$ cat src/rtl/baud_timer_pkg.sv
// rtl/baud_timer_pkg.sv - shared types and constants for the baud timer
// Contents: state_t (IDLE/RUN/DONE), mode_t (PERIODIC/ONESHOT), MIN_DIV.
package baud_timer_pkg;

    typedef enum logic [1:0] {
        IDLE = 2'd0,
        RUN  = 2'd1,
        DONE = 2'd2
    } state_t;

    typedef enum logic {
        PERIODIC = 1'b0,
        ONESHOT  = 1'b1
    } mode_t;

    // Smallest usable period; anything below is clamped up to this.
    localparam int MIN_DIV = 2;

endpackage

$ cat src/rtl/baud_div_shadow.sv
// rtl/baud_div_shadow.sv - active divisor with run-time pending reload
// Ports:
//   clk, rst      clock, async active-low reset
//   div_load, div strobe and value to capture (clamped to MIN_DIV)
//   run           timer is in RUN: loads are deferred to the pending register
//   boundary      last cycle of a period; pending value is applied here
//   div_q         active divisor
module baud_div_shadow
    import baud_timer_pkg::*;
#(
    parameter int WIDTH       = 16,
    parameter int DEFAULT_DIV = 434
) (
    input  logic             clk,
    input  logic             rst,
    input  logic             div_load,
    input  logic [WIDTH-1:0] div,
    input  logic             run,
    input  logic             boundary,
    output logic [WIDTH-1:0] div_q
);

    localparam logic [WIDTH-1:0] MIN_DIV_W = WIDTH'(MIN_DIV);

    logic [WIDTH-1:0] div_c;
    logic [WIDTH-1:0] pend;
    logic             pend_v;

    assign div_c = (div < MIN_DIV_W) ? MIN_DIV_W : div;

    // Outside RUN a pending value (left over from a stop) is applied at once,
    // so the next start never sees a stale divisor.
    always_ff @(posedge clk or negedge rst) begin
        if (!rst) begin
            div_q  <= WIDTH'(DEFAULT_DIV);
            pend   <= '0;
            pend_v <= 1'b0;
        end else if (div_load && (!run || boundary)) begin
            div_q  <= div_c;
            pend_v <= 1'b0;
        end else if (div_load) begin
            pend   <= div_c;
            pend_v <= 1'b1;
        end else if (pend_v && (!run || boundary)) begin
            div_q  <= pend;
            pend_v <= 1'b0;
        end
    end

endmodule

$ cat src/rtl/baud_timer.sv
// rtl/baud_timer.sv - periodic / one-shot baud tick timer
// Optional feature: define BAUD_TIMER_MIDTICK_EN to enable mid_tick.
// Ports:
//   clk, rst          clock, async active-low reset
//   start, stop       arm/restart and abort pulses (stop wins)
//   mode              0 periodic, 1 one-shot (latched on start)
//   div, div_load     period in clk cycles and its capture strobe
//   n_periods         one-shot period count (latched on start, 0 means 1)
//   tick, mid_tick    registered period-boundary / mid-period pulses
//   busy, done        in RUN / sticky one-shot completion
module baud_timer
    import baud_timer_pkg::*;
#(
    parameter int WIDTH       = 16,
    parameter int DEFAULT_DIV = 434,
    parameter int CNT_W       = 8
) (
    input  logic             clk,
    input  logic             rst,
    input  logic             start,
    input  logic             stop,
    input  logic             mode,
    input  logic [WIDTH-1:0] div,
    input  logic             div_load,
    input  logic [CNT_W-1:0] n_periods,
    output logic             tick,
    output logic             mid_tick,
    output logic             busy,
    output logic             done
);

    state_t           state, state_nxt;
    mode_t            mode_q;
    logic [CNT_W-1:0] n_q;
    logic [WIDTH-1:0] cnt, cnt_nxt;
    logic [CNT_W-1:0] tcnt, tcnt_nxt;
    logic [WIDTH-1:0] div_q;
    logic             tick_nxt;
    logic             done_q, done_nxt;
    logic             wrap;
    logic             final_tick;
    logic             go;

    baud_div_shadow #(
        .WIDTH       (WIDTH),
        .DEFAULT_DIV (DEFAULT_DIV)
    ) u_shadow (
        .clk      (clk),
        .rst      (rst),
        .div_load (div_load),
        .div      (div),
        .run      (state == RUN),
        .boundary (wrap),
        .div_q    (div_q)
    );

    assign go         = start && !stop;
    assign wrap       = (state == RUN) && (cnt == div_q - 1'b1);
    assign final_tick = (mode_q == ONESHOT) && (tcnt == n_q - 1'b1);

    always_ff @(posedge clk or negedge rst) begin
        if (!rst) begin
            state  <= IDLE;
            mode_q <= PERIODIC;
            n_q    <= CNT_W'(1);
            cnt    <= '0;
            tcnt   <= '0;
            tick   <= 1'b0;
            done_q <= 1'b0;
        end else begin
            state  <= state_nxt;
            cnt    <= cnt_nxt;
            tcnt   <= tcnt_nxt;
            tick   <= tick_nxt;
            done_q <= done_nxt;
            if (go) begin
                mode_q <= mode_t'(mode);
                n_q    <= (n_periods == '0) ? CNT_W'(1) : n_periods;
            end
        end
    end

    always_comb begin
        state_nxt = state;
        if (stop)
            state_nxt = IDLE;
        else if (start)
            state_nxt = RUN;
        else if (wrap && final_tick)
            state_nxt = DONE;
    end

    // start and stop both clear the counters and suppress the tick that
    // would otherwise land on the same edge.
    always_comb begin
        cnt_nxt  = '0;
        tcnt_nxt = tcnt;
        tick_nxt = wrap && !stop && !start;
        done_nxt = done_q;
        if (stop || start) begin
            tcnt_nxt = '0;
        end else if (state == RUN) begin
            cnt_nxt = wrap ? '0 : cnt + 1'b1;
            if (wrap)
                tcnt_nxt = tcnt + 1'b1;
        end
        if (go)
            done_nxt = 1'b0;
        else if (wrap && !stop && final_tick)
            done_nxt = 1'b1;
    end

    assign busy = (state == RUN);
    // The flag itself survives stop; it is only hidden while idle.
    assign done = done_q && (state != IDLE);

`ifdef BAUD_TIMER_MIDTICK_EN
    logic             mid_q;
    logic [WIDTH-1:0] half;

    assign half = div_q >> 1;

    always_ff @(posedge clk or negedge rst) begin
        if (!rst)
            mid_q <= 1'b0;
        else
            mid_q <= (state == RUN) && !stop && !start && (cnt == half - 1'b1);
    end

    assign mid_tick = mid_q;
`else
    assign mid_tick = 1'b0;
`endif

endmodule

$ cat config.mk
export PLATFORM = asap7
export DESIGN_NAME = baud_timer
export DESIGN_NICKNAME = d
export VERILOG_FILES = /design/src/rtl/baud_timer_pkg.sv /design/src/rtl/baud_div_shadow.sv /design/src/rtl/baud_timer.sv
export SDC_FILE = /design/constraint.sdc
export NUM_CORES = 1
export LEC_CHECK = 0
export BUFFER_PORTS_ARGS = -buffer_cell BUFx4_ASAP7_75t_R
export CORE_MARGIN = 1.2
export CORE_UTILIZATION = 40
export CORNER = TC
export CTS_CLUSTER_SIZE = 40
export DETAILED_ROUTE_END_ITERATION = 10
export PLACE_DENSITY = 0.66
export SLEW_MARGIN = 10
export SYNTH_ARGS = -nofsm -noshare
export SYNTH_HDL_FRONTEND = slang
export SYNTH_SLANG_ARGS = --single-unit
$ cat constraint.sdc
# times in ps, capacitances in fF
create_clock -name clk -period 645 [get_ports clk]
set_clock_uncertainty 20 [all_clocks]
set_input_delay 0 -clock clk [delete_from_list [all_inputs] [get_ports clk]]
set_output_delay 0 -clock clk [all_outputs]
set_load 1 [all_outputs]
$ cat asap7_excerpts/config.mk
# From asap7/config.mk (excerpt)
# The design's config.mk overrides what is set with ?=.
export DONT_USE_CELLS          = *x1p*_ASAP7* *xp*_ASAP7*
export DONT_USE_CELLS          += SDF* ICG*
export MIN_ROUTING_LAYER       ?= M2
export MIN_CLK_ROUTING_LAYER   ?= M4
export MAX_ROUTING_LAYER       ?= M7
$ cat asap7_excerpts/tech.lef
# From asap7/lef/asap7_tech_1x_201209.lef (excerpt)
LAYER M2
  TYPE ROUTING ;
  DIRECTION HORIZONTAL ;
  WIDTH 0.018 ;
  PITCH 0.045 0.036 ;
END M2
LAYER M3
  TYPE ROUTING ;
  DIRECTION VERTICAL ;
  PITCH 0.036 ;
  WIDTH 0.018 ;
END M3
LAYER M4
  TYPE ROUTING ;
  DIRECTION HORIZONTAL ;
  PITCH 0.048 ;
  WIDTH 0.024 ;
END M4
LAYER M5
  TYPE ROUTING ;
  DIRECTION VERTICAL ;
  PITCH 0.048 ;
  WIDTH 0.024 ;
END M5
LAYER M6
  TYPE ROUTING ;
  DIRECTION HORIZONTAL ;
  PITCH 0.064 ;
  WIDTH 0.032 ;
END M6
LAYER M7
  TYPE ROUTING ;
  DIRECTION VERTICAL ;
  PITCH 0.064 ;
  WIDTH 0.032 ;
  TYPE ROUTING ;
  DIRECTION VERTICAL ;
END M7
# From asap7/lef/asap7sc7p5t_28_R_1x_220121a.lef (excerpt)
SITE asap7sc7p5t
  CLASS CORE ;
  SIZE 0.054 BY 0.270 ;
END asap7sc7p5t
$ cat asap7_excerpts/setRC.tcl
# From asap7/setRC.tcl (excerpt)
# kohm/um and fF/um, for estimates until the routed wires are extracted.
set_layer_rc -layer M2 -resistance 4.62311E-02 -capacitance 1.84542E-01
set_layer_rc -layer M3 -resistance 3.63251E-02 -capacitance 1.53955E-01
set_layer_rc -layer M4 -resistance 2.03083E-02 -capacitance 1.89434E-01
set_layer_rc -layer M5 -resistance 1.93005E-02 -capacitance 1.71593E-01
set_layer_rc -layer M6 -resistance 1.18619E-02 -capacitance 1.76146E-01
set_layer_rc -layer M7 -resistance 1.25311E-02 -capacitance 1.47030E-01
set_wire_rc -signal -resistance 3.23151E-02 -capacitance 1.73323E-01
set_wire_rc -clock -resistance 5.13971E-02 -capacitance 1.44549E-01
$ cat asap7_excerpts/cells.lib
/* Parts of the Liberty data used for synthesis and timing (excerpt, values as in the source).
   Cells: for some kinds of gate, the type with the most instances after synthesis of the first run.
   It also covers part of the worst setup path after synthesis of the first run. Delay tables are
   given for some arcs of that path. Of an arc's conditions, only those that set its delay on the
   path are kept. The other tables are samples, cut to their first index points. All files have the
   units and conditions of the first. Everything else is left out. */
/* asap7/lib/NLDM/asap7sc7p5t_AO_RVT_TT_nldm_211120.lib.gz */
library (asap7sc7p5t_AO_RVT_TT_nldm_211120) {
  delay_model : table_lookup;
  capacitive_load_unit (1,ff);
  leakage_power_unit : "1pW";
  time_unit : "1ps";
  voltage_unit : "1V";
  input_threshold_pct_fall : 50;
  input_threshold_pct_rise : 50;
  nom_temperature : 25;
  nom_voltage : 0.7;
  output_threshold_pct_fall : 50;
  output_threshold_pct_rise : 50;
  slew_lower_threshold_pct_fall : 10;
  slew_lower_threshold_pct_rise : 10;
  slew_upper_threshold_pct_fall : 90;
  slew_upper_threshold_pct_rise : 90;
  operating_conditions (PVT_0P7V_25C) {
    process : 1;
    temperature : 25;
    voltage : 0.7;
  }
  cell (AO21x1_ASAP7_75t_R) {
    area : 0.08748;
    leakage_power () {
      value : 121.333;
    }
    pin (Y) {
      direction : output;
      function : "(A1 * A2) + (B)";
    }
    pin (A1) {
      direction : input;
      capacitance : 0.556025;
    }
    pin (A2) {
      direction : input;
      capacitance : 0.57002;
    }
    pin (B) {
      direction : input;
      capacitance : 0.570737;
    }
  }
}
/* asap7/lib/NLDM/asap7sc7p5t_INVBUF_RVT_TT_nldm_220122.lib.gz */
library (asap7sc7p5t_INVBUF_RVT_TT_nldm_211120) {
  cell (INVx1_ASAP7_75t_R) {
    area : 0.04374;
    leakage_power () {
      value : 51.1588;
    }
    pin (Y) {
      direction : output;
      function : "!A";
    }
    pin (A) {
      direction : input;
      capacitance : 0.619928;
    }
  }
}
/* asap7/lib/NLDM/asap7sc7p5t_OA_RVT_TT_nldm_211120.lib.gz */
library (asap7sc7p5t_OA_RVT_TT_nldm_211120) {
  lu_table_template (delay_template_7x7_x1) {
    variable_1 : input_net_transition;
    variable_2 : total_output_net_capacitance;
  }
  cell (OAI22x1_ASAP7_75t_R) {
    area : 0.1458;
    pin (Y) {
      direction : output;
      function : "(!A1 * !A2) + (!B1 * !B2)";
      timing () {
        related_pin : "B2";
        timing_sense : negative_unate;
        timing_type : combinational;
        when : "(A1 * A2 * !B1)";
        cell_rise (delay_template_7x7_x1) {
          index_1 ("5, 10, 20, 40, 80, 160, 320");
          index_2 ("0.72, 1.44, 2.88, 5.76, 11.52, 23.04, 46.08");
          values ( \
            "12.1484, 15.0023, 20.6433, 31.8519, 54.1953, 98.7925, 187.894", \
            "13.6319, 16.5151, 22.1972, 33.4078, 55.7746, 100.351, 189.428", \
            "16.9102, 19.8147, 25.4412, 36.6555, 59.0206, 103.505, 192.611", \
            "22.0089, 25.7344, 32.175, 43.4451, 65.5019, 110.032, 199.117", \
            "29.055, 33.9236, 42.5029, 56.3287, 79.2469, 123.9, 212.346", \
            "38.4875, 45.1957, 56.4028, 75.0637, 104.285, 151.54, 240.609", \
            "52.2961, 60.7726, 75.5217, 100.515, 139.479, 201.194, 296.03" \
          );
        }
      }
    }
    pin (A1) {
      direction : input;
      capacitance : 1.07027;
    }
    pin (A2) {
      direction : input;
      capacitance : 1.2082;
    }
    pin (B1) {
      direction : input;
      capacitance : 0.978748;
    }
    pin (B2) {
      direction : input;
      capacitance : 1.12179;
    }
  }
}
/* asap7/lib/NLDM/asap7sc7p5t_SEQ_RVT_TT_nldm_220123.lib */
library (asap7sc7p5t_SEQ_RVT_TT_nldm_220123) {
  lu_table_template (delay_template_7x7) {
    variable_1 : input_net_transition;
    variable_2 : total_output_net_capacitance;
  }
  power_lut_template (passive_power_template_7x1) {
    variable_1 : input_transition_time;
  }
  cell (DFFASRHQNx1_ASAP7_75t_R) {
    area : 0.37908;
    leakage_power () {
      value : 288.555;
    }
    pin (QN) {
      direction : output;
      function : "IQN";
      timing () {
        related_pin : "CLK";
        timing_sense : non_unate;
        timing_type : rising_edge;
        cell_rise (delay_template_7x7) {
          index_1 ("5, 10, 20, 40, 80, 160, 320");
          index_2 ("0.72, 1.44, 2.88, 5.76, 11.52, 23.04, 46.08");
          values ( \
            "51.286, 56.4726, 65.0016, 79.1087, 103.387, 149.391, 240.437", \
            "53.0107, 58.1956, 66.7304, 80.8384, 105.117, 151.12, 242.151", \
            "56.3661, 61.5683, 70.0939, 84.197, 108.496, 154.343, 245.679", \
            "61.9452, 67.1315, 75.668, 89.7751, 114.05, 160.054, 251.087", \
            "69.8395, 75.034, 83.5705, 97.6775, 121.97, 167.944, 259.157", \
            "80.5917, 85.7686, 94.3048, 108.414, 132.658, 178.637, 269.669", \
            "94.6007, 99.7828, 108.309, 122.414, 146.703, 192.672, 283.54" \
          );
        }
      }
    }
    pin (CLK) {
      direction : input;
      capacitance : 0.462899;
      internal_power () {
        when : "(!D * !RESETN * !SETN * !QN)";
        rise_power (passive_power_template_7x1) {
          index_1 ("5, 10, 20");
          values ( \
            "0.267014, 0.264108, 0.259228" \
          );
        }
      }
    }
    pin (D) {
      direction : input;
      capacitance : 0.561679;
    }
    pin (RESETN) {
      direction : input;
      capacitance : 0.73979;
    }
    pin (SETN) {
      direction : input;
      capacitance : 1.07945;
    }
    ff (IQN,IQNN) {
      clear : "!SETN";
      clocked_on : "CLK";
      next_state : "!D";
      preset : "!RESETN";
    }
  }
}
/* asap7/lib/NLDM/asap7sc7p5t_SIMPLE_RVT_TT_nldm_211120.lib.gz */
library (asap7sc7p5t_SIMPLE_RVT_TT_nldm_211120) {
  lu_table_template (delay_template_7x7_x1) {
    variable_1 : input_net_transition;
    variable_2 : total_output_net_capacitance;
  }
  cell (AND3x1_ASAP7_75t_R) {
    area : 0.08748;
    leakage_power () {
      value : 100.76;
    }
    pin (Y) {
      direction : output;
      function : "(A * B * C)";
    }
    pin (A) {
      direction : input;
      capacitance : 0.589755;
    }
    pin (B) {
      direction : input;
      capacitance : 0.553015;
    }
    pin (C) {
      direction : input;
      capacitance : 0.55229;
    }
  }
  cell (XNOR2x2_ASAP7_75t_R) {
    area : 0.16038;
    pin (Y) {
      direction : output;
      function : "(A * B) + (!A * !B)";
      timing () {
        related_pin : "A";
        timing_sense : negative_unate;
        timing_type : combinational;
        when : "!B";
        cell_fall (delay_template_7x7_x1) {
          index_1 ("5, 10, 20, 40, 80, 160, 320");
          index_2 ("1.44, 2.88, 5.76, 11.52, 23.04, 46.08, 92.16");
          values ( \
            "33.7579, 37.3899, 43.3129, 53.5728, 72.7378, 110.312, 185.249", \
            "35.4331, 39.0641, 44.9863, 55.2455, 74.4097, 111.992, 186.924", \
            "38.5392, 42.1549, 48.0828, 58.3498, 77.499, 115.112, 190.009", \
            "43.2003, 46.8208, 52.7563, 63.0091, 82.1655, 119.729, 194.633", \
            "49.7252, 53.332, 59.2533, 69.5114, 88.6644, 126.248, 201.152", \
            "58.8622, 62.4794, 68.371, 78.6378, 97.7908, 135.354, 210.265", \
            "71.2935, 74.9309, 80.8722, 91.1712, 110.349, 147.915, 223.079" \
          );
        }
      }
    }
    pin (A) {
      direction : input;
      capacitance : 0.972655;
    }
    pin (B) {
      direction : input;
      capacitance : 0.940348;
    }
  }
}
* Word level (Yosys, flattened, before mapping)
Index checks and enable logic that the tools add are counted.
Word-level totals: register bits 70, output and inout bits 4, bits of input ports 30
Operators by class: reductions and logical operators 26, equality and inequality tests 4, multiplexer cells 19, magnitude comparators 1, bitwise logic cells 1, $add $sub $neg 4
Operator list (count):
- $mux 16 | 7
- $mux 8 | 4
- $add 16x1->16 const B | 1
- $eq 16x16->1 | 1
- $lt 16x2->1 const B | 1
- $sub 16x1->16 const B | 1
- $logic_and 1x1->1 | 10
- $reduce_bool 2->1 | 5
- $add 8x1->8 const B | 1
- $eq 8x8->1 | 1
- $logic_not 8->1 | 1
- $sub 8x1->8 const B | 1
- $mux 2 | 3
- $reduce_and 2->1 | 3
- $reduce_bool 3->1 | 2
- $mux 1 | 5
- $logic_not 1->1 | 3
- $eq 2x1->1 const B | 1
- $logic_or 1x1->1 | 2
- $ne 2x1->1 const B | 1
- $not 1->1 | 1

* Logic depth before layout (Yosys ltp)
Gate-level depths: netlist of the first run.
depth in word-level cells 8, gate-level depth with buffers 11, gate-level depth less buffers 7

* Cells and area by module
Synthesis of the first run repeated with hierarchy kept, for this count alone.
Second synthesis, totals: cells, all modules 420, area total of the unflattened synthesis 62.257 um^2
By module, submodules not included:
- baud_timer | cells each 262, area an instance 38.681 um^2, times used 1
- baud_div_shadow | cells each 158, area an instance 23.576 um^2, times used 1

* Least setup slack after synthesis of the first run
OpenSTA, ideal clock, no wires.
path type register -> register, from register u_shadow.div_q[6], to register u_shadow.div_q[15], buffers on the path 3, library setup time 28.4 ps, setup slack 216.7 ps, arrival time 379.9 ps, period minus slack after synthesis 428.3 ps, stages on the path, launching flop included 11, required time 596.6 ps, cell sequence DFFASRHQNx1 > AND3x1 > BUFx2 > AND4x1 > XNOR2x2 > OR2x2 > OR4x1 > BUFx6f > AND2x4 > BUFx4f > OAI22x1
On the way: longest elaborated chain between the ends 7
RTL lines:
- start, declared | line baud_div_shadow.sv:20 | output logic [WIDTH-1:0] div_q
- start signal, assigned | line baud_div_shadow.sv:35 | div_q <= WIDTH'(DEFAULT_DIV);
- start signal, assigned | line baud_div_shadow.sv:39 | div_q <= div_c;
- start signal, assigned | line baud_div_shadow.sv:45 | div_q <= pend;
- $sub 16x1->16 (*) | line baud_timer.sv:58 | assign wrap = (state == RUN) && (cnt == div_q - 1'b1);
- $eq 16x16->1 (*) | line baud_timer.sv:58
- $logic_and 1x1->1 (*) | line baud_timer.sv:58
- $logic_or 1x1->1 (*) | line baud_div_shadow.sv:38, baud_div_shadow.sv:44
- $logic_and 1x1->1, on equally long branches | line baud_div_shadow.sv:38, baud_div_shadow.sv:44
- $ne 2x1->1 (no line) or $reduce_bool 2->1 (tied branches)
- $reduce_and 2->1 (no line)
Every way passes the cells marked *; elsewhere a longest branch is shown, timed or not. A chain may end at the register's enable or synchronous reset.

* Final worst setup path of the first run
from register u_shadow.div_q[5], to register u_shadow.div_q[4]
Same word-level chain as after synthesis.

* Cells and area after synthesis of the first run, for the excerpt's cell types
Instances and area:
- DFFASRHQNx1 | count 70, total area 26.536 um^2
- INVx1 | count 41, total area 1.793 um^2
- AND3x1 | count 32, total area 2.799 um^2
- AO21x1 | count 27, total area 2.362 um^2
- XNOR2x2 | count 21, total area 3.368 um^2
- OAI22x1 | count 15, total area 2.187 um^2
- types not in the excerpt (33) | count 234, total area 25.748 um^2
- all cells | count 440, total area 64.794 um^2

* Cell delays on the worst setup path before layout of the first run
OpenSTA, ideal clock, no wires.
Start of the path: path type register -> register, launch clock arrival 0.0 ps
Arc by arc:
- DFFASRHQNx1 | timing arc CLK to QN, transitions rise to rise, input transition 0.0 ps, load 4.38 fF, cell delay 70.6 ps
- AND3x1 | timing arc B to Y, transitions rise to rise, input transition 51.7 ps, load 1.04 fF, cell delay 33.7 ps
- BUFx2 | timing arc A to Y, transitions rise to rise, input transition 16.4 ps, load 5.95 fF, cell delay 30.8 ps
- AND4x1 | timing arc D to Y, transitions rise to rise, input transition 29.8 ps, load 2.52 fF, cell delay 42.8 ps
- XNOR2x2 | timing arc A to Y, transitions rise to fall, input transition 30.6 ps, load 1.53 fF, cell delay 41.3 ps
- OR2x2 | timing arc B to Y, transitions fall to fall, input transition 12.3 ps, load 1.11 fF, cell delay 24.1 ps
- OR4x1 | timing arc A to Y, transitions fall to fall, input transition 10.1 ps, load 2.28 fF, cell delay 40.5 ps
- BUFx6f | timing arc A to Y, transitions fall to fall, input transition 24.7 ps, load 6.46 fF, cell delay 25.4 ps
- AND2x4 | timing arc B to Y, transitions fall to fall, input transition 12.4 ps, load 6.54 fF, cell delay 24.6 ps
- BUFx4f | timing arc A to Y, transitions fall to fall, input transition 16.4 ps, load 10.97 fF, cell delay 29.3 ps
- OAI22x1 | timing arc B2 to Y, transitions fall to rise, input transition 22.9 ps, load 0.56 fF, cell delay 17.0 ps
End of the path: arrival time 379.9 ps, required time 596.6 ps, setup slack 216.7 ps

==> impl_metrics.json, run 1 <==
{
  "cp.required_ps": 672,
  "rows": 46,
  "final_cell_area_um2": 82.9,
  "finalSetupViolations": 0,
  "dp.cells": 608,
  "drc": 0,
  "ys.flop_type": "DFFASRHQNx1",
  "yosysUniqueCellTypes": 39,
  "violations": "hold timing",
  "final.setup.tns_ps": 0,
  "slew_headroom": 0.420,
  "postPlaceCellArea_um2": 71.6,
  "cp_data_arrival_time_ps": 570,
  "yosys-top-cells-count": "DFFASRHQNx1 (70), INVx1 (41), AND3x1 (32)",
  "final_nets": 685,
  "hold_viol_final": 1,
  "numClockSinks": 70,
  "maxCapViolCount": 0,
  "leakage_uw": 0.0567,
  "synth.largest_area_cell": "DFFASRHQNx1",
  "drtIter0Drc": 98,
  "pwr-share-comb": 0.330,
  "p_per_area_nw_per_um2": 4050,
  "port_buffers": 32,
  "synth.most_common_cell": "DFFASRHQNx1",
  "netSwitchingPower_uw": 114,
  "gp_congestion": 0.530,
  "root_buffer": "BUFx4",
  "overflow": 0,
  "post-route-period-util": 0.841,
  "wl_per_cell_um": 1.75,
  "fp.dieW_um": 15.1,
  "synthTopCellsByArea": "DFFASRHQNx1 (41%), XNOR2x2 (5.2%), AND3x1 (4.3%)",
  "ir_drop_v": 0.00120,
  "die_area_um2": 229,
  "fill_cells": 773,
  "fmax_mhz": 1840,
  "whs_ps": -0.741,
  "swShare": 0.340,
  "diodes": 0,
  "pin_count": 34,
  "seqPwrFrac": 0.374,
  "ys_warn_count": 1,
  "area_delta_synth_final_pct": 28.0,
  "min_period_ps": 543,
  "post_drt_via_cell_ratio": 6.69,
  "grt_max_degree": 71,
  "seq_area_um2": 26.5,
  "cp-start-kind": "flop",
  "syn-cell-area_um2": 64.8,
  "multi_input_area_um2": 34.1,
  "cts_tree": "built",
  "drt-pass1-iter-count": 4,
  "ant_nets": 0,
  "dp_hpwl_um": 908,
  "rsz0062_at_grt": "false",
  "synth_top_area_frac": 0.410,
  "seq_area_frac_synth": 0.410,
  "path_max_fanout": 19,
  "slew_violations": 0,
  "avgSynthCellArea_um2": 0.147,
  "clock_latency_ps": 64,
  "syn_inst": 440,
  "totalWireLength_um": 1320,
  "vias": 5031,
  "clock_path_buffers": 2,
  "grt_pass1_vias": 4666,
  "async_flop_share": 1.00,
  "path_class": "flop to flop",
  "intPower_uw": 221,
  "cp-end-kind": "flop",
  "numCtsBuffers": 9,
  "fin_util": 0.529,
  "ys_seq_elements": 70,
  "grt_pass1_wl_um": 2150,
  "drive_gt1_frac": 0.380,
  "htree_levels": 3,
  "worstMarginPinSlew_ps": 186,
  "initial_core_util": 0.413,
  "clkSlewWorstSetupHoldPaths_ps": 22,
  "p_clk_frac": 0.296,
  "die_h_um": 15.1,
  "finalNonFillerCells": 752,
  "outcome": "finished, violations left",
  "holdCritPathClass": "input pin to async pin",
  "core_um2": 157,
  "grtUsageTotal": 0.0716
}
-- final timing paths --
kind | startpoint | to | slack (ps) | cells past startpoint
min in group clk | div_load | u_shadow.pend[1] | 2 | 4
max reg2reg | u_shadow.div_q[5] | u_shadow.div_q[4] | 102 | 9
min reg2reg | u_shadow.pend[1] | u_shadow.pend[1] | 38 | 1
max | u_shadow.div_q[5] | u_shadow.div_q[4] | 102 | 9
max in group asynchronous | rst | u_shadow.div_q[5] | 520 | 6
min | rst | u_shadow.pend[0] | -0.7 | 6
-- per-stage QoR --
| stage | power, uW | setup slack, ps |
|---|---|---|
| after floorplan | 208 | 217 |
| after global routing | 347 | 90.2 |
| after CTS | 335 | 108 |
| after detailed placement | 221 | 132 |
| final | 336 | 102 |
| after global placement | 220 | 138 |
-- what timing repair did --
action,4_1_cts,5_1_grt
hold endpoints to repair,123,2
setup endpoints to repair,0,0
setup buffers,0,0
hold buffers,126,2
-- power by group through the flow --
stage	combinational [uW]	sequential, uW	clock (uW)
6_report	111	126	99.3
5_1_grt	116	127	105
4_1_cts	110	126	100
3_5_place_dp	92.7	128	0
3_3_place_gp	91.8	128	0
2_1_floorplan	85.6	122	0
-- kinds of logic (layout without fill, tap and decap cells) --
logic type	Yosys count	after routing	synth area share
other	2	71	0.00135
DFF	70	70	0.410
and+or+nand+nor	163	163	0.246
AOI/OAI and AO/OA	98	98	0.181
buffers and inverters	67	218	0.0630
xor gates and xnor gates	40	40	0.0995
-- worst max-delay path, cell delays in order (launching register included) --
cell and delay [ps]:
DFFASRHQNx1 89, AND3x1 67, AND5x1 54, XNOR2x2 40, AO211x2 24, OR4x1 73
BUFx3 55, AND2x4 45, OAI22x1 22, BUFx2 27
-- state kept, by name, summed over array words and instances, names as in the netlist, 2 cells and up --
| name | count |
|---|---|
| state | 2 |
| u_shadow.div_q | 16 |
| u_shadow.pend | 16 |
| tcnt | 8 |
| n_q | 8 |
| cnt | 16 |
-- metal layers --
layer	up-vias	track usage	wire length, um
M7	-	0	0
M6	0	0	0
M5	0	0.0205	39
M4	30	0.0226	95
M3	234	0.141	656
M2	2843	0.165	527
M1	1924	-	-
-- layout by cell type (no fill, tap or decap), types with 16 or more instances in the layout --
cell type,instances
BUFx2,129
XNOR2x2,21
OR3x1,17
NOR2x1,18
XOR2x2,17
DFFASRHQNx1,70
NAND2x1,20
BUFx4,41
AND4x1,26
AND3x1,32
INVx1,41
AOI22x1,16
TIEHIx1,70
AO21x1,27
-- layout make-up --
type                       count  share of cell area
multi-input combinational    301               0.411
sequential                    70               0.320
timing repair buffer         161               0.154
tie                           71              0.0374
tap                           92              0.0323
clock buffer                  15              0.0227
inverter                      41              0.0216
clock inverter                 1            0.000879
Power figures use the tool's default switching activity.
==> run 2: changes to the inputs <==
==> constraint.sdc (replaced) <==
# times in ps, capacitances in fF
create_clock -name clk -period 530 [get_ports clk]
set_clock_uncertainty 20 [all_clocks]
set_input_delay 0 -clock clk [delete_from_list [all_inputs] [get_ports clk]]
set_output_delay 0 -clock clk [all_outputs]
set_load 1 [all_outputs]
==> impl_metrics.json, run 2 (synthesis gave the netlist of run 1 again) <==
{
  "totalWireLength_um": 1330,
  "swShare": 0.347,
  "area_delta_synth_final_pct": 29.5,
  "grt_pass1_wl_um": 2230,
  "pin_count": 34,
  "rows": 46,
  "clock_path_buffers": 2,
  "grt_max_degree": 71,
  "path_class": "flop to flop",
  "cp-end-kind": "flop",
  "postPlaceCellArea_um2": 72.4,
  "fmax_mhz": 2060,
  "ant_nets": 0,
  "dp_hpwl_um": 917,
  "numCtsBuffers": 9,
  "cp-start-kind": "flop",
  "clkSlewWorstSetupHoldPaths_ps": 22,
  "clock_latency_ps": 63,
  "core_um2": 157,
  "post_drt_via_cell_ratio": 6.58,
  "final.setup.tns_ps": 0,
  "finalSetupViolations": 0,
  "layout_common_cells": "BUFx2 (133), DFFASRHQNx1 (70), TIEHIx1 (70)",
  "rsz0062_at_grt": "false",
  "initial_core_util": 0.413,
  "post-route-period-util": 0.917,
  "fp.dieW_um": 15.1,
  "diodes": 0,
  "intPower_uw": 263,
  "drc": 0,
  "pwr-share-comb": 0.359,
  "root_buffer": "BUFx4",
  "top_regs": "cnt x16, u_shadow.div_q x16, u_shadow.pend x16",
  "leakage_uw": 0.0580,
  "postCtsSetupBuffers": 0,
  "final_cell_area_um2": 83.9,
  "drive_gt1_frac": 0.392,
  "final_common_cell": "BUFx2",
  "hold_viol_final": 0,
  "hold_buffers": 127,
  "grt_pass1_vias": 4751,
  "drt-pass1-iter-count": 4,
  "holdCritPathClass": "input pin to flop",
  "vias": 5033,
  "die_h_um": 15.1,
  "p_clk_frac": 0.274,
  "worstMarginPinSlew_ps": 138,
  "maxCapViolCount": 0,
  "gp_congestion": 0.555,
  "die_area_um2": 229,
  "p_per_area_nw_per_um2": 4800,
  "netSwitchingPower_uw": 140,
  "seqPwrFrac": 0.368,
  "cts_tree": "built",
  "power_uw": 403,
  "grtUsageTotal": 0.0754,
  "slew_headroom": 0.570,
  "cp_data_arrival_time_ps": 513,
  "ir_drop_v": 0.00147,
  "slew_violations": 0,
  "path_max_fanout": 15,
  "overflow": 0,
  "cp.required_ps": 556,
  "drtIter0Drc": 79,
  "numClockSinks": 70,
  "port_buffers": 32,
  "wl_per_cell_um": 1.74,
  "final_nets": 699,
  "htree_levels": 3,
  "min_period_ps": 486,
  "outcome": "completed"
}
## run 2: cell type report
class	instances	area (um^2)
Timing Repair Buffer	175	14.0
Tie cell	71	3.11
Multi-Input combinational cell	301	34.1
Clock buffer	13	1.57
Clock inverter	2	0.160
Fill cell	792	73.0
Inverter	41	1.79
Sequential cell	70	26.5
Tap cell	92	2.68
## run 2: critical path, cell delays in order, from the launching register on
cell and delay (ps):
DFFASRHQNx1 78, AND5x2 64, AND5x1 52, XNOR2x2 40, AO211x2 24, OR4x1 80, AND2x4 54, OAI22x1 23
BUFx2 23
## run 2: worst paths after layout
check                             startpoint                 end  slack [ps]  depth (start not counted)
max                        u_shadow.div_q[4]  u_shadow.div_q[12]          44                          8
min                                   div[1]    u_shadow.pend[1]           6                          6
max reg2reg                u_shadow.div_q[4]  u_shadow.div_q[12]          44                          8
min reg2reg                 u_shadow.pend[1]    u_shadow.pend[1]          37                          1
max in group asynchronous                rst   u_shadow.div_q[8]         423                          6
min in group asynchronous                rst    u_shadow.pend[3]           8                          6
## run 2: power by group through the flow
stage          Combinational [uW]  Sequential, uW  Clock, uW
2_1_floorplan                 104             149          0
5_1_grt                       152             149        118
3_3_place_gp                  121             151          0
4_1_cts                       143             148        112
6_report                      145             148        110
3_5_place_dp                  122             152          0
## run 2: metal layers
layer | up-vias | GRT usage | wire, um
M1 | 1950 | - | -
M2 | 2814 | 0.166 | 506
M3 | 237 | 0.155 | 698
M4 | 32 | 0.0173 | 88
M5 | 0 | 0.0268 | 40
M6 | 0 | 0 | 0
M7 | - | 0 | 0
## run 2: metrics by stage
step	setup WS [ps]	std cells	util	hold slack, ps
after floorplan	102	509	-	-46.7
after global placement	61.4	617	0.461	13.1
after detailed placement	55.7	617	0.461	13.3
after CTS	49.6	759	0.532	-7.12
after global routing	31.1	765	0.535	3.37
final	43.9	765	0.535	6.27
